==> config.mk <==
export PLATFORM = ihp-sg13g2
export DESIGN_NAME = mips_multicycle_ctrl
export DESIGN_NICKNAME = d
export VERILOG_FILES = /design/src/rtl/mips_multicycle_ctrl.sv
export SDC_FILE = /design/constraint.sdc
export NUM_CORES = 1
export LEC_CHECK = 0
export BUFFER_PORTS_ARGS = -buffer_cell sg13g2_buf_2
export CAP_MARGIN = 20
export CELL_PAD_IN_SITES_DETAIL_PLACEMENT = 1
export CELL_PAD_IN_SITES_GLOBAL_PLACEMENT = 1
export CORE_AREA = 18 18 81 84
export DETAILED_ROUTE_END_ITERATION = 10
export DIE_AREA = 0 0 99 102
export PLACE_DENSITY = 0.6
export SETUP_SLACK_MARGIN = 0.1
export SYNTH_ARGS = -nofsm -noshare
export SYNTH_HDL_FRONTEND = slang
export SYNTH_SLANG_ARGS = --single-unit
export TNS_END_PERCENT = 1
==> constraint.sdc <==
create_clock -name clk -period 1 [get_ports clk]
set_input_delay 0.2 -clock clk [delete_from_list [all_inputs] [get_ports clk]]
set_output_delay 0.2 -clock clk [all_outputs]
set_load 0.01 [all_outputs]
==> src/rtl/mips_multicycle_ctrl.sv <==
// mips_multicycle_ctrl
// Moore sequencing controller for the multicycle MIPS datapath. Each
// instruction walks FETCH -> DECODE -> (execute/memory/writeback) -> FETCH,
// taking 2 to 5 cycles. Outputs come from the current state alone, except
// pcen (qualified by the ALU zero flag) and alucontrl in RTYPEEX (uses funct).
// There is no valid/ready handshake: op/funct are held stable by the
// instruction register from the cycle after FETCH until the next FETCH.
module mips_multicycle_ctrl #(
  parameter int ALU_CTRL_WIDTH = 3,
  parameter int STATE_WIDTH    = 4
) (
  input  logic                      clk,
  input  logic                      rst_n,
  input  logic [5:0]                op,
  input  logic [5:0]                funct,
  input  logic                      zero,
  output logic                      pcen,
  output logic                      iord,
  output logic                      irwrite,
  output logic                      memwrite,
  output logic                      memtoreg,
  output logic                      regdst,
  output logic                      regwrite,
  output logic                      alusrca,
  output logic [1:0]                alusrcb,
  output logic [1:0]                pcsrc,
  output logic [ALU_CTRL_WIDTH-1:0] alucontrl,
  output logic [STATE_WIDTH-1:0]    state
);

  typedef enum logic [STATE_WIDTH-1:0] {
    FETCH   = STATE_WIDTH'(0),
    DECODE  = STATE_WIDTH'(1),
    MEMADR  = STATE_WIDTH'(2),
    MEMRD   = STATE_WIDTH'(3),
    MEMWB   = STATE_WIDTH'(4),
    MEMWR   = STATE_WIDTH'(5),
    RTYPEEX = STATE_WIDTH'(6),
    RTYPEWB = STATE_WIDTH'(7),
    BEQEX   = STATE_WIDTH'(8),
    ADDIEX  = STATE_WIDTH'(9),
    ADDIWB  = STATE_WIDTH'(10),
    JEX     = STATE_WIDTH'(11)
  } state_t;

  localparam logic [5:0] OP_RTYPE = 6'b000000;
  localparam logic [5:0] OP_LW    = 6'b100011;
  localparam logic [5:0] OP_SW    = 6'b101011;
  localparam logic [5:0] OP_BEQ   = 6'b000100;
  localparam logic [5:0] OP_ADDI  = 6'b001000;
  localparam logic [5:0] OP_J     = 6'b000010;

  localparam logic [5:0] FN_ADD = 6'b100000;
  localparam logic [5:0] FN_SUB = 6'b100010;
  localparam logic [5:0] FN_AND = 6'b100100;
  localparam logic [5:0] FN_OR  = 6'b100101;
  localparam logic [5:0] FN_SLT = 6'b101010;

  localparam logic [ALU_CTRL_WIDTH-1:0] ALU_ADD = ALU_CTRL_WIDTH'(3'b010);
  localparam logic [ALU_CTRL_WIDTH-1:0] ALU_SUB = ALU_CTRL_WIDTH'(3'b110);
  localparam logic [ALU_CTRL_WIDTH-1:0] ALU_AND = ALU_CTRL_WIDTH'(3'b000);
  localparam logic [ALU_CTRL_WIDTH-1:0] ALU_OR  = ALU_CTRL_WIDTH'(3'b001);
  localparam logic [ALU_CTRL_WIDTH-1:0] ALU_SLT = ALU_CTRL_WIDTH'(3'b111);

  state_t state_q;
  state_t state_d;
  logic   pcwrite;
  logic   branch;

  // State register; reset lands in FETCH so the first edge after release fetches.
  always_ff @(posedge clk or negedge rst_n) begin
    if (!rst_n) begin
      state_q <= FETCH;
    end else begin
      state_q <= state_d;
    end
  end

  // Next-state logic; unknown opcodes and unused encodings fall back to FETCH.
  always_comb begin
    state_d = FETCH;
    case (state_q)
      FETCH: state_d = DECODE;
      DECODE: begin
        case (op)
          OP_LW, OP_SW: state_d = MEMADR;
          OP_RTYPE:     state_d = RTYPEEX;
          OP_BEQ:       state_d = BEQEX;
          OP_ADDI:      state_d = ADDIEX;
          OP_J:         state_d = JEX;
          default:      state_d = FETCH;
        endcase
      end
      MEMADR:  state_d = (op == OP_SW) ? MEMWR : MEMRD;
      MEMRD:   state_d = MEMWB;
      RTYPEEX: state_d = RTYPEWB;
      ADDIEX:  state_d = ADDIWB;
      default: state_d = FETCH;
    endcase
  end

  // Output decode from the current state; defaults first, then per-state overrides.
  always_comb begin
    pcwrite   = 1'b0;
    branch    = 1'b0;
    iord      = 1'b0;
    irwrite   = 1'b0;
    memwrite  = 1'b0;
    memtoreg  = 1'b0;
    regdst    = 1'b0;
    regwrite  = 1'b0;
    alusrca   = 1'b0;
    alusrcb   = 2'b00;
    pcsrc     = 2'b00;
    alucontrl = ALU_ADD;
    case (state_q)
      FETCH: begin
        irwrite = 1'b1;
        pcwrite = 1'b1;
        alusrcb = 2'b01;
      end
      DECODE: begin
        // Precompute the branch target while the opcode is decoded.
        alusrcb = 2'b11;
      end
      MEMADR, ADDIEX: begin
        alusrca = 1'b1;
        alusrcb = 2'b10;
      end
      MEMRD: iord = 1'b1;
      MEMWB: begin
        regwrite = 1'b1;
        memtoreg = 1'b1;
      end
      MEMWR: begin
        iord     = 1'b1;
        memwrite = 1'b1;
      end
      RTYPEEX: begin
        alusrca = 1'b1;
        case (funct)
          FN_ADD:  alucontrl = ALU_ADD;
          FN_SUB:  alucontrl = ALU_SUB;
          FN_AND:  alucontrl = ALU_AND;
          FN_OR:   alucontrl = ALU_OR;
          FN_SLT:  alucontrl = ALU_SLT;
          default: alucontrl = ALU_ADD;
        endcase
      end
      RTYPEWB: begin
        regwrite = 1'b1;
        regdst   = 1'b1;
      end
      BEQEX: begin
        alusrca   = 1'b1;
        alucontrl = ALU_SUB;
        pcsrc     = 2'b01;
        branch    = 1'b1;
      end
      ADDIWB: regwrite = 1'b1;
      JEX: begin
        pcsrc   = 2'b10;
        pcwrite = 1'b1;
      end
      default: ;
    endcase
  end

  assign pcen  = pcwrite | (branch & zero);
  assign state = state_q;

endmodule

==> summary by stage, run 1 <==
Floorplanning
The vertical die dimension is 102 µm. The flow inserted 0 tap cells. The overall die area is between 0.01 and 0.015 mm². The die width is 99 µm. The region available for standard cell placement spans 0.00401 mm². The initial cell density of the core is 0.217. The floorplan has 17 rows.

34 I/O pins were placed.

Setup path
Walking the worst path, the cells encountered are nor2b_2, nand4_1, nand2b_1, nand2b_1, buf_2. STA classifies the critical path startpoint as a register. Counting cells, the worst reg-to-reg path comes to 5. In this run the critical register-to-register path is launched from state[1]. In this design, the stage delay of the slowest critical-path cell is 200 ps. The critical path's top delay family is simple AND/OR/NAND/NOR gates. The worst endpoint required time is approximately 800 ps.

The number of buffers and inverters on the critical path is 1. The slack of the worst reg-to-reg path is 130 ps. The reg-to-reg endpoint is state[0]. The largest individual stage delay along the critical path comes from the cell sg13g2_dfrbpq_2.

The cell seen most often among critical-path stages is sg13g2_nand2b_1. The maximum fanout count along the critical path is 5. Data arrives at the worst endpoint at 870 ps. The type of the worst setup path is reg2out. The type of destination of the critical path is a primary output.

STA
The final-report setup violation count is 5. The number of max-slew violations in the final report is 0. Across all setup checks in the final design, the least slack found is -67.3 ps.

The tightest slew margin relative to the limit is 0.938. The final critical-path required period is 1070 ps. On the final layout, the worst clock skew is 3.30 ps. Setup repair after global routing could not meet its margin everywhere.

The worst hold slack after final layout is 259 ps. Dividing the final minimum period by the clock period gives 1.07. The hold violation total from the final report is 0. For this run, the top clock speed supported by timing is 937 MHz. The slew at the pin closest to its max-slew limit is ~160 ps. The max-fanout violation count is 0.

Pwr
The power density over cell area is 871 mW/mm². For this design the static power due to leakage is 165 nW. VDD sags by at most 0.00407 V.

Logic synthesis
The flop and latch count out of synthesis is 4. Of the synthesized area, sequential elements account for 0.225. The synthesized area per cell is approximately 11 µm².

Yosys instantiated no cell more often than sg13g2_nor3_1. The dominant register cell in the synthesized netlist is sg13g2_dfrbpq_1. The net count after synthesis is between 90 and 100.

Counting instances in the post-synthesis netlist gives the leading cell types as 9 x sg13g2_nor3_1, 8 x sg13g2_nand2b_1, 7 x sg13g2_nand2_1, 7 x sg13g2_nor2_1, 7 x sg13g2_o21ai_1. The number of library cell types mapped by synthesis is 24. Yosys attributes the largest share of cell area to sg13g2_dfrbpq_1 23%, sg13g2_nor3_1 9.4%, sg13g2_nand2b_1 8.3%. The post-synthesis instance area is 871 µm². Summed over all instances, the cell type with the most area after synthesis is sg13g2_dfrbpq_1. The cell count after synthesis came out at 77.

For this run, the number of Yosys warnings is 1. The share of Yosys cell area claimed by the top area cell type is 0.225.

Placed design
The final weighted congestion in routability-driven placement is between 0.5 and 0.6. Once detailed placement completed, the half-perimeter wirelength came to 2460 µm. Before CTS, the worst setup slack after placement is 14.5 ps.

The number of buffers added on ports is 33.

Clock tree
The clock passes through at most 2 buffers. The number of hold buffers added after cts is 0. The CTS buffer count is 3. Clock tree synthesis found a total of 4 sinks. After clock tree synthesis, the clock-pin slew on the worst setup and hold paths is 30 ps. At the later pin of the worst-skew pair, clock insertion delay measures between 100 and 150 ps. The tree is rooted in a sg13g2_buf_2. The CTS H-tree depth is 1.

TritonCTS built the clock tree.

GRT
Across every metal layer, demand over resource in global routing totals 0.0389. The number of global-route vias before repair is 678. The total congestion overflow is 0.

The pin count of the biggest net entering global routing is 9. The initial antenna violation count is 0. The first global-routing pass estimated about 4300 µm of wire.

Cells and area
At the end of the flow the core is filled with cells to 0.324. The register with the most flip-flops in the layout has 4 of them. Fill cells in the final layout number around 320.

The share of layout cells above drive strength 1 is 0.458. The layout net count is 137. The sequential cells in the finished layout cover a total of approximately 200 µm². In the final layout, the multi-input gates occupy 640 µm². The number of diodes added for antenna fixing is 0. From synthesis to final layout, the design area changed by 49.2%.

Routing
The violation count after the first detailed-route iteration is 43. The total length of routed Metal4 wires is between 10 and 15 µm. After detailed routing, the wire length on Metal2 is 1600 µm.

The detailed-route via count is 625. The detail route stage leaves a number of antenna-violating nets equal to 0. Before antenna repair, the detailed router went through 4 iterations. For this run, design rule violations remaining after detail routing come to 0.

After detailed routing, the number of vias per cell comes to 5.21. Summed over all nets, wire length on Metal3 after detailed routing comes to 1190 µm. Dividing the detail-routed wire length by the instance count gives around 23 µm. For this block, the routed nets add up to 2800 µm of wire.

Job
The count of max-cap constraint violations is 0.

Outcome
The run finished, with violations left. The final reports fail on negative setup slack.

Hold path
The min-delay analysis places its worst path in the category in2async.
[metrics by stage]
stage               cell area, µm²  TNS [ps]  std cells  total power [mW]
floorplan                      882         0         77             0.695
CTS                           1280      -192        120              1.14
global route                  1300      -783        120              1.23
global placement              1220         0        115             0.996
finish                        1300      -164        120              1.13
detailed placement            1220         0        115              1.00
[kinds of logic after synthesis]
family	synth area share
buffers and inverters	0.0792
xor gates and xnor gates	0.0333
AOI/OAI and AO/OA	0.156
and+or+nand+nor	0.506
DFF	0.225
[routing by layer]
| layer | track usage | share of wire | vias to the layer above |
|---|---|---|---|
| Metal4 | 0 | 0.0050 | 0 |
| Metal5 | 0 | 0 | - |
| Metal3 | 0.0524 | 0.42 | 6 |
| Metal2 | 0.109 | 0.57 | 266 |
| Metal1 | - | - | 353 |
[repair_timing]
| item | CTS | global route |
|---|---|---|
| setup buffers | 2 | 0 |
| resized for setup | 9 | 4 |
| endpoints found under the hold margin | 0 | 0 |
| pin swaps | 3 | 1 |
| setup endpoints to repair | 17 | 17 |
[report_power, final]
part | switching, mW | internal (mW) | total [mW]
combinational | 0.348 | 0.354 | 0.702
clock | 0.0401 | 0.0584 | 0.0987
sequential | 0.0366 | 0.294 | 0.331
[layout make-up]
type | instances | share of cell area
Multi-Input combinational cell | 65 | 0.493
Inverter | 5 | 0.0209
Timing Repair Buffer | 43 | 0.309
Sequential cell | 4 | 0.156
Clock buffer | 3 | 0.0209
[worst reg2reg max path, delay by kind of cell, from the launching register on]
family	cells	stage delay, ps
compound gates	1	90
flops	1	180
buf+inv	1	110
simple gates	3	370
[cell usage in the layout, fill, tap and decap left out, drive strengths merged]
cell type,count
xor2,1
inv,5
a22oi,1
nand2,7
a21oi,4
nor2,8
dfrbpq,4
nor3,9
nor2b,3
nand3,3
nor4,1
xnor2,1
and2,2
a21o,2
nand4,4
nand2b,8
or2,3
or4,1
buf,46
o21ai,7
[worst max path at each step]
stage | start | end | depth (start not counted)
2_1_floorplan | state[2] | regwrite | 4
3_3_place_gp | state[2] | state[1] | 5
3_5_place_dp | state[2] | alucontrl[2] | 5
4_1_cts | state[1] | alucontrl[2] | 5
5_1_grt | state[2] | alucontrl[2] | 5
6_report | state[2] | alucontrl[2] | 5
No activity file was read; power rests on OpenSTA's default activity.
==> run 2, diff against run 1 <==
Settings changed: MAX_ROUTING_LAYER set to Metal4.
==> run 2 against run 1 <==
Effect of this change: the flow still finishes with violations (negative setup slack); total power increased by 0.15%; clock skew about the same; register-to-register slack about the same; core utilization unchanged; final cell count unchanged; largest power group unchanged; critical path type unchanged; clock-buffer cell count unchanged; setup slack got worse by 1.1 ps.
==> summary by stage, run 2 (synthesis gave the netlist of run 1 again) <==
STA
The number of max-slew violations in the final report is 0. The final worst clock skew is 3.47 ps. The final cycle utilization of the critical path is 1.07. In this run the tightest slew margin relative to its limit is 0.938. The final-report setup violation count is 5. The final critical-path required period is between 1000 and 1500 ps. The max-fanout violation count is 0. The worst setup margin is -68.4 ps.

The hold violation total from the final report is 0. The worst hold slack after final layout is 259 ps. The highest clock rate is 936 MHz. The slew at the pin closest to its max-slew limit is 156 ps. Setup repair after global routing could not meet its margin everywhere.

Pwr
The worst supply voltage drop on vdd is roughly 0.0041 V. The power density over cell area is 872 mW/mm². In this run the static leakage power is roughly 170 nW.

Setup path
Data on the critical path is required at its endpoint by 800 ps. The type of the worst setup path is reg2out. The reg-to-reg critical path startpoint is state[3]. The worst register-to-register path ends at state[0]. The type of destination of the critical path is a primary output. The maximum fanout count along the critical path is 5. Counting cells, the worst reg-to-reg path comes to 5. The data arrival at the endpoint of the critical path is 870 ps.

For flop-to-flop paths, the worst setup slack is 120 ps. The startpoint type of the worst setup path is a register.

Placed design
The total instance count after detailed placement is 115. The final weighted congestion in routability-driven placement is 0.631. Detailed placement finished with a half-perimeter wire length of around 2500 µm.

Summing all placed instances gives a cell area of 0.00122 mm². The number of buffers added on ports is 33.

Clock tree
In this run the clock root is driven by a sg13g2_buf_2. The later pin in the worst-skew pair is clocked with a latency of around 140 ps. The number of hold buffers added after cts is 0. In this run the number of H-tree levels came out at 1.

The number of buffers on the longest clock path is 2. The clock sink count is 4. The CTS tree is built. The CTS buffer count is 3.

Clock-pin slew was measured on the worst setup and hold paths at about 30 ps.

Routing
The average routed wire per standard cell is 23.6 µm. After the first detailed-routing iteration, the DRC count stood at 32. For this block, the routed nets add up to approximately 2800 µm of wire. The residual antenna-violating net count after detailed routing is 0. Using the TritonRoute via totals, the vias-per-cell ratio works out to approximately 5.3. The detailed-router iteration count before antenna repair is 2. Across all layers, the routed design uses 631 vias. The count of unresolved DRC violations after routing is 0.

Cells and area
Summing all multi-input logic gate instances after layout gives between 600 and 700 µm². The library cell used most frequently in the layout, excluding fill and tap cells, is sg13g2_buf_2. The number of diodes added for antenna fixing is 0. The register with the most flip-flops in the layout has 4 of them. The final core utilization is 0.324. In the final layout, the share of cells above drive strength 1 is 0.458. The flip-flop and latch area is 203 µm². The post-layout instance area is 0.00130 mm². The final layout contains between 100 and 150 nets. In the layout the commonest cells are 39 x sg13g2_buf_2, 7 x sg13g2_nor3_1, 7 x sg13g2_nand2b_1, 7 x sg13g2_o21ai_1. The finished layout holds 120 standard cells, fillers aside.

Fill cells in the final layout number 322. The area added between synthesis and finish is 49.2%.

Floorplanning
From left edge to right edge, the die measures roughly 99 µm. The I/O pin count is 34. The floorplan step set the die height to 102 µm. The number of cell rows is 17.

The overall die area is 0.0101 mm². The initial cell density of the core is 0.217. The total area inside the core boundary comes to 0.00401 mm². The flow inserted 0 tap cells.

GRT
The initial antenna violation count is 0. The wire length of the first global-routing pass is 4310 µm. After global routing the overflow that remains totals 0. The number of global-route vias before repair is approximately 680. For this run, the total global-route usage over all layers was measured as 0.0539. The pin count of the biggest net entering global routing is 9.

Hold path
The worst hold path belongs to the class in2async.

Outcome
The checks that failed: negative setup slack. The flow ran to the end, but the final reports show violations.

Job
The count of max-cap constraint violations is 0.
[run 2: critical path, cell delays in order, from the launching register on]
cell             delay (ps)
sg13g2_dfrbpq_2         200
sg13g2_nor2b_2          120
sg13g2_nand4_1          150
sg13g2_nand2b_1         120
sg13g2_nand2b_1          50
sg13g2_buf_2             80
[run 2: per-stage QoR]
step	power, mW	TNS (ps)	setup slack, ps
after floorplan	0.695	0	115
after global routing	1.23	-784	-160
after global placement	0.996	0	57.4
after detailed placement	1.00	0	14.5
final	1.13	-174	-68.4
after CTS	1.14	-192	-67.2
[run 2: layout make-up]
cell class | instances | area share
Inverter | 5 | 0.0209
Clock buffer | 3 | 0.0209
Sequential cell | 4 | 0.156
Multi-Input combinational cell | 65 | 0.493
Timing Repair Buffer | 43 | 0.309
[run 2: worst max-delay path by stage]
stage	startpoint	endpoint	slack [ps]
finish	state[2]	alucontrl[2]	-70
global route	state[2]	alucontrl[2]	-160
CTS	state[1]	alucontrl[2]	-70
detailed placement	state[2]	alucontrl[2]	10
global placement	state[2]	state[1]	60
floorplan	state[2]	regwrite	110
[run 2: what timing repair did]
action	CTS	global route
gates resized for setup	9	4
gates cloned	0	0
pin swaps	3	1
endpoints found under the setup margin	17	17
setup buffers	2	0
[run 2: per-layer routing]
metal / GRT usage / vias to the layer above / wire, µm
Metal5: - / - / 0
Metal3: 0.0524 / 0 / 1210
Metal2: 0.110 / 277 / 1610
Metal4: 0 / 0 / 0
Metal1: - / 354 / -
[run 2: where the power goes]
| group | internal (mW) | switching [mW] | total [mW] |
|---|---|---|---|
| Combinational | 0.354 | 0.349 | 0.702 |
| Sequential | 0.294 | 0.0372 | 0.332 |
| Clock | 0.0584 | 0.0403 | 0.0989 |
| Total | 0.706 | 0.426 | 1.13 |
==> run 3, diff against run 2 <==
Settings changed: PLACE_DENSITY 0.6 to not set, PLACE_DENSITY_LB_ADDON set to 0.1.
==> run 3 against run 2 <==
Effect of this change: die area unchanged; critical path type unchanged; the run still ends with negative setup slack unresolved; combinational power increased by 13%; critical endpoint unchanged; global-route usage decreased by 0.13 points; cell area increased by 6.0%; fmax increased by 2.6%; clock skew decreased by 2.8 ps.
==> summary by stage, run 3 (synthesis gave the netlist of run 1 again) <==
Outcome
The run finished, with violations left. The checks that failed: negative setup slack.

STA
The number of max-slew violations in the final report came to 0. Setup violations remaining at the end of the flow were counted as 3. Of the available clock period, the critical path in the final layout requires 1.04. The worst pin sits at a relative slew slack of 0.936. Timing would allow up to 960 MHz. The max-fanout violation count came to 0. Across the routed clock network, the largest skew measured is 0.676 ps. For the pin with the worst max-slew slack, the measured transition is 160 ps. Setup repair after global routing could not meet its margin everywhere. In the post-route analysis, the smallest setup slack over all paths is -41.3 ps. The hold violation total from the final report is 0. The final critical-path required period is between 1000 and 1500 ps.

GRT
The pin count of the biggest net entering global routing is 9. The initial antenna violation count came to 0. The number of global-route vias before repair is 739. The aggregate global-route resource usage is 0.0526. Summed over all layers, the global routing overflow is 0. The first global-routing pass estimated roughly 4400 µm of wire.

Setup path
In this run the critical register-to-register path is captured at state[1]. The worst endpoint required time is about 800 ps. Of all nets on the critical path, the largest fanout is 3. The critical path's top delay family is simple AND/OR/NAND/NOR gates. The instance count on the critical path is 5. For the worst flop-to-flop path, the logic depth is 6.

The data arrival at the endpoint of the critical path is 840 ps. The cell seen most often among critical-path stages is sg13g2_nand2b_1. The stage delay of the slowest cell on the critical path is roughly 180 ps. The slowest stage of the critical path is the sg13g2_dfrbpq_1 cell. The critical path endpoint is alucontrl[2]. The worst register-to-register path has a setup slack of approximately 70 ps. The worst setup path is captured at a primary output. The start point of the critical path is state[1]. The critical path goes through nor2b_2, nand4_1, nand2b_1, nand2b_1, buf_2. The worst setup path is of the reg2out kind. Together, buffers and inverters on the worst path number 1. The startpoint type of the worst setup path is a register. In this run the critical register-to-register path is launched from state[2].

Placed design
During placement, the flow inserted port buffers numbering 33. The estimated wirelength of the detail-placed design is 2360 µm. The final weighted congestion in routability-driven placement is 0.608. The placed instances occupy a cell area of 0.00123 mm².

Floorplanning
The overall die area is 0.0101 mm². The design received a total of 0 well taps at floorplan. The I/O pin count is 34. For this configuration, the core starts out at a cell density of 0.217. After floorplanning, the core was sized to cover 0.00401 mm². The number of cell rows is 17.

The die is 102 µm tall. The floorplan step set the die width to 99 µm.

Routing
The wire length reported by the detailed router is ~2800 µm. Dividing the detail-routed wire length by the instance count gives around 22 µm. For this run, design rule violations remaining after detail routing come to 0. The wire length the detailed router placed on Metal2 is 1490 µm. The violation count after the first detailed-route iteration is 30.

The wire length on Metal3 is 1270 µm. The residual antenna-violating net count after detailed routing is 0. The via density per instance is roughly 5.3. The first TritonRoute pass finished after 2 iterations. The total length of routed Metal4 wires is 5 µm. For this block, the via count after detailed routing is 664.

Hold path
The path type of the worst min-delay path is in2async.

Clock tree
After clock tree synthesis, the clock-pin slew on the worst setup and hold paths is about 30 ps. CTS built an H-tree with a depth of 1. The number of buffers on the longest clock path is 2. The CTS buffer count is 3. The clock insertion delay at the later pin of the skew report is 130 ps. Clock tree synthesis selected as its root buffer the cell sg13g2_buf_2. CTS saw 4 sinks. Buffers inserted to repair hold after CTS numbered 0. The CTS tree is built.

Cells and area
The area added between synthesis and finish is 58.1%. The layout net count is 143. Summing all non-filler instances in the final layout gives an area of between 0.001 and 0.0015 mm². The final core utilization is 0.343. The number of diodes added for antenna fixing is 0. The library cell used most frequently in the layout, excluding fill and tap cells, is sg13g2_buf_2. In the final layout, the share of cells above drive strength 1 is 0.476. In the layout the commonest cells are 40 x sg13g2_buf_2, 8 x sg13g2_buf_1, 7 x sg13g2_nor3_1, 7 x sg13g2_nand2b_1, 7 x sg13g2_o21ai_1. The register with the most flip-flops in the layout has 4 of them.

Pwr
The worst supply voltage drop on vdd is between 0.003 and 0.004 V. Power spread over the standard cell area amounts to 880 mW/mm². In this run the static leakage power is 158 nW.

Job
The count of max-cap constraint violations is 0.
-- run 3: changes by cell type in the layout (fill, tap and decap cells not counted), sizes merged --
| cell | delta |
|---|---|
| buf | +6 |
-- run 3: area by class of cell --
class | instances | area, µm²
clock buffers | 3 | 27.2
flip-flops and latches | 4 | 201
multi-input cells | 65 | 650
repair buffers | 49 | 470
fillers | 327 | 2630
inverters | 5 | 29.0
-- run 3: metrics by stage --
step	setup TNS (ps)	cells	setup slack (ps)	hold WS (ps)	total power, mW
floorplan	0	77	115	297	0.695
global placement	0	118	34.4	398	1.00
detailed placement	0	118	45.4	400	0.996
CTS	-146	126	-32.0	262	1.18
global route	-661	126	-124	259	1.32
finish	-81.5	126	-41.3	263	1.21
-- run 3: how the worst min path moves through the flow --
stage	startpoint	end	cells after the start
after floorplan	rst_n	state[0]	0
after global placement	rst_n	state[1]	1
after detailed placement	rst_n	state[0]	1
after CTS	rst_n	state[3]	1
after global routing	rst_n	state[0]	1
final	rst_n	state[3]	1
-- run 3: worst reg2reg max path, stage by stage (launching register included) --
cell and delay [ps]:
sg13g2_dfrbpq_2 190, sg13g2_buf_1 70, sg13g2_buf_4 90, sg13g2_or2_2 130, sg13g2_nor3_1 110, sg13g2_or2_1 100, sg13g2_nand4_1 100
-- run 3: power breakdown --
part | switching, mW | internal (mW) | total, mW
Sequential | 0.0352 | 0.292 | 0.327
Clock | 0.0362 | 0.0584 | 0.0947
Combinational | 0.374 | 0.416 | 0.791
Total | 0.446 | 0.767 | 1.21
-- run 3: metal layers --
| layer | vias to the layer above | global-route usage | part of all wire |
|---|---|---|---|
| Metal5 | - | - | 0 |
| Metal4 | 0 | 0 | 0.0018 |
| Metal3 | 2 | 0.0617 | 0.46 |
| Metal2 | 296 | 0.0936 | 0.54 |
| Metal1 | 366 | - | - |
-- run 3: what timing repair did --
action                     CTS  global route
setup endpoints to repair   17            18
pin swaps                    6             4
setup buffers                5             0
gates resized for setup     11             9
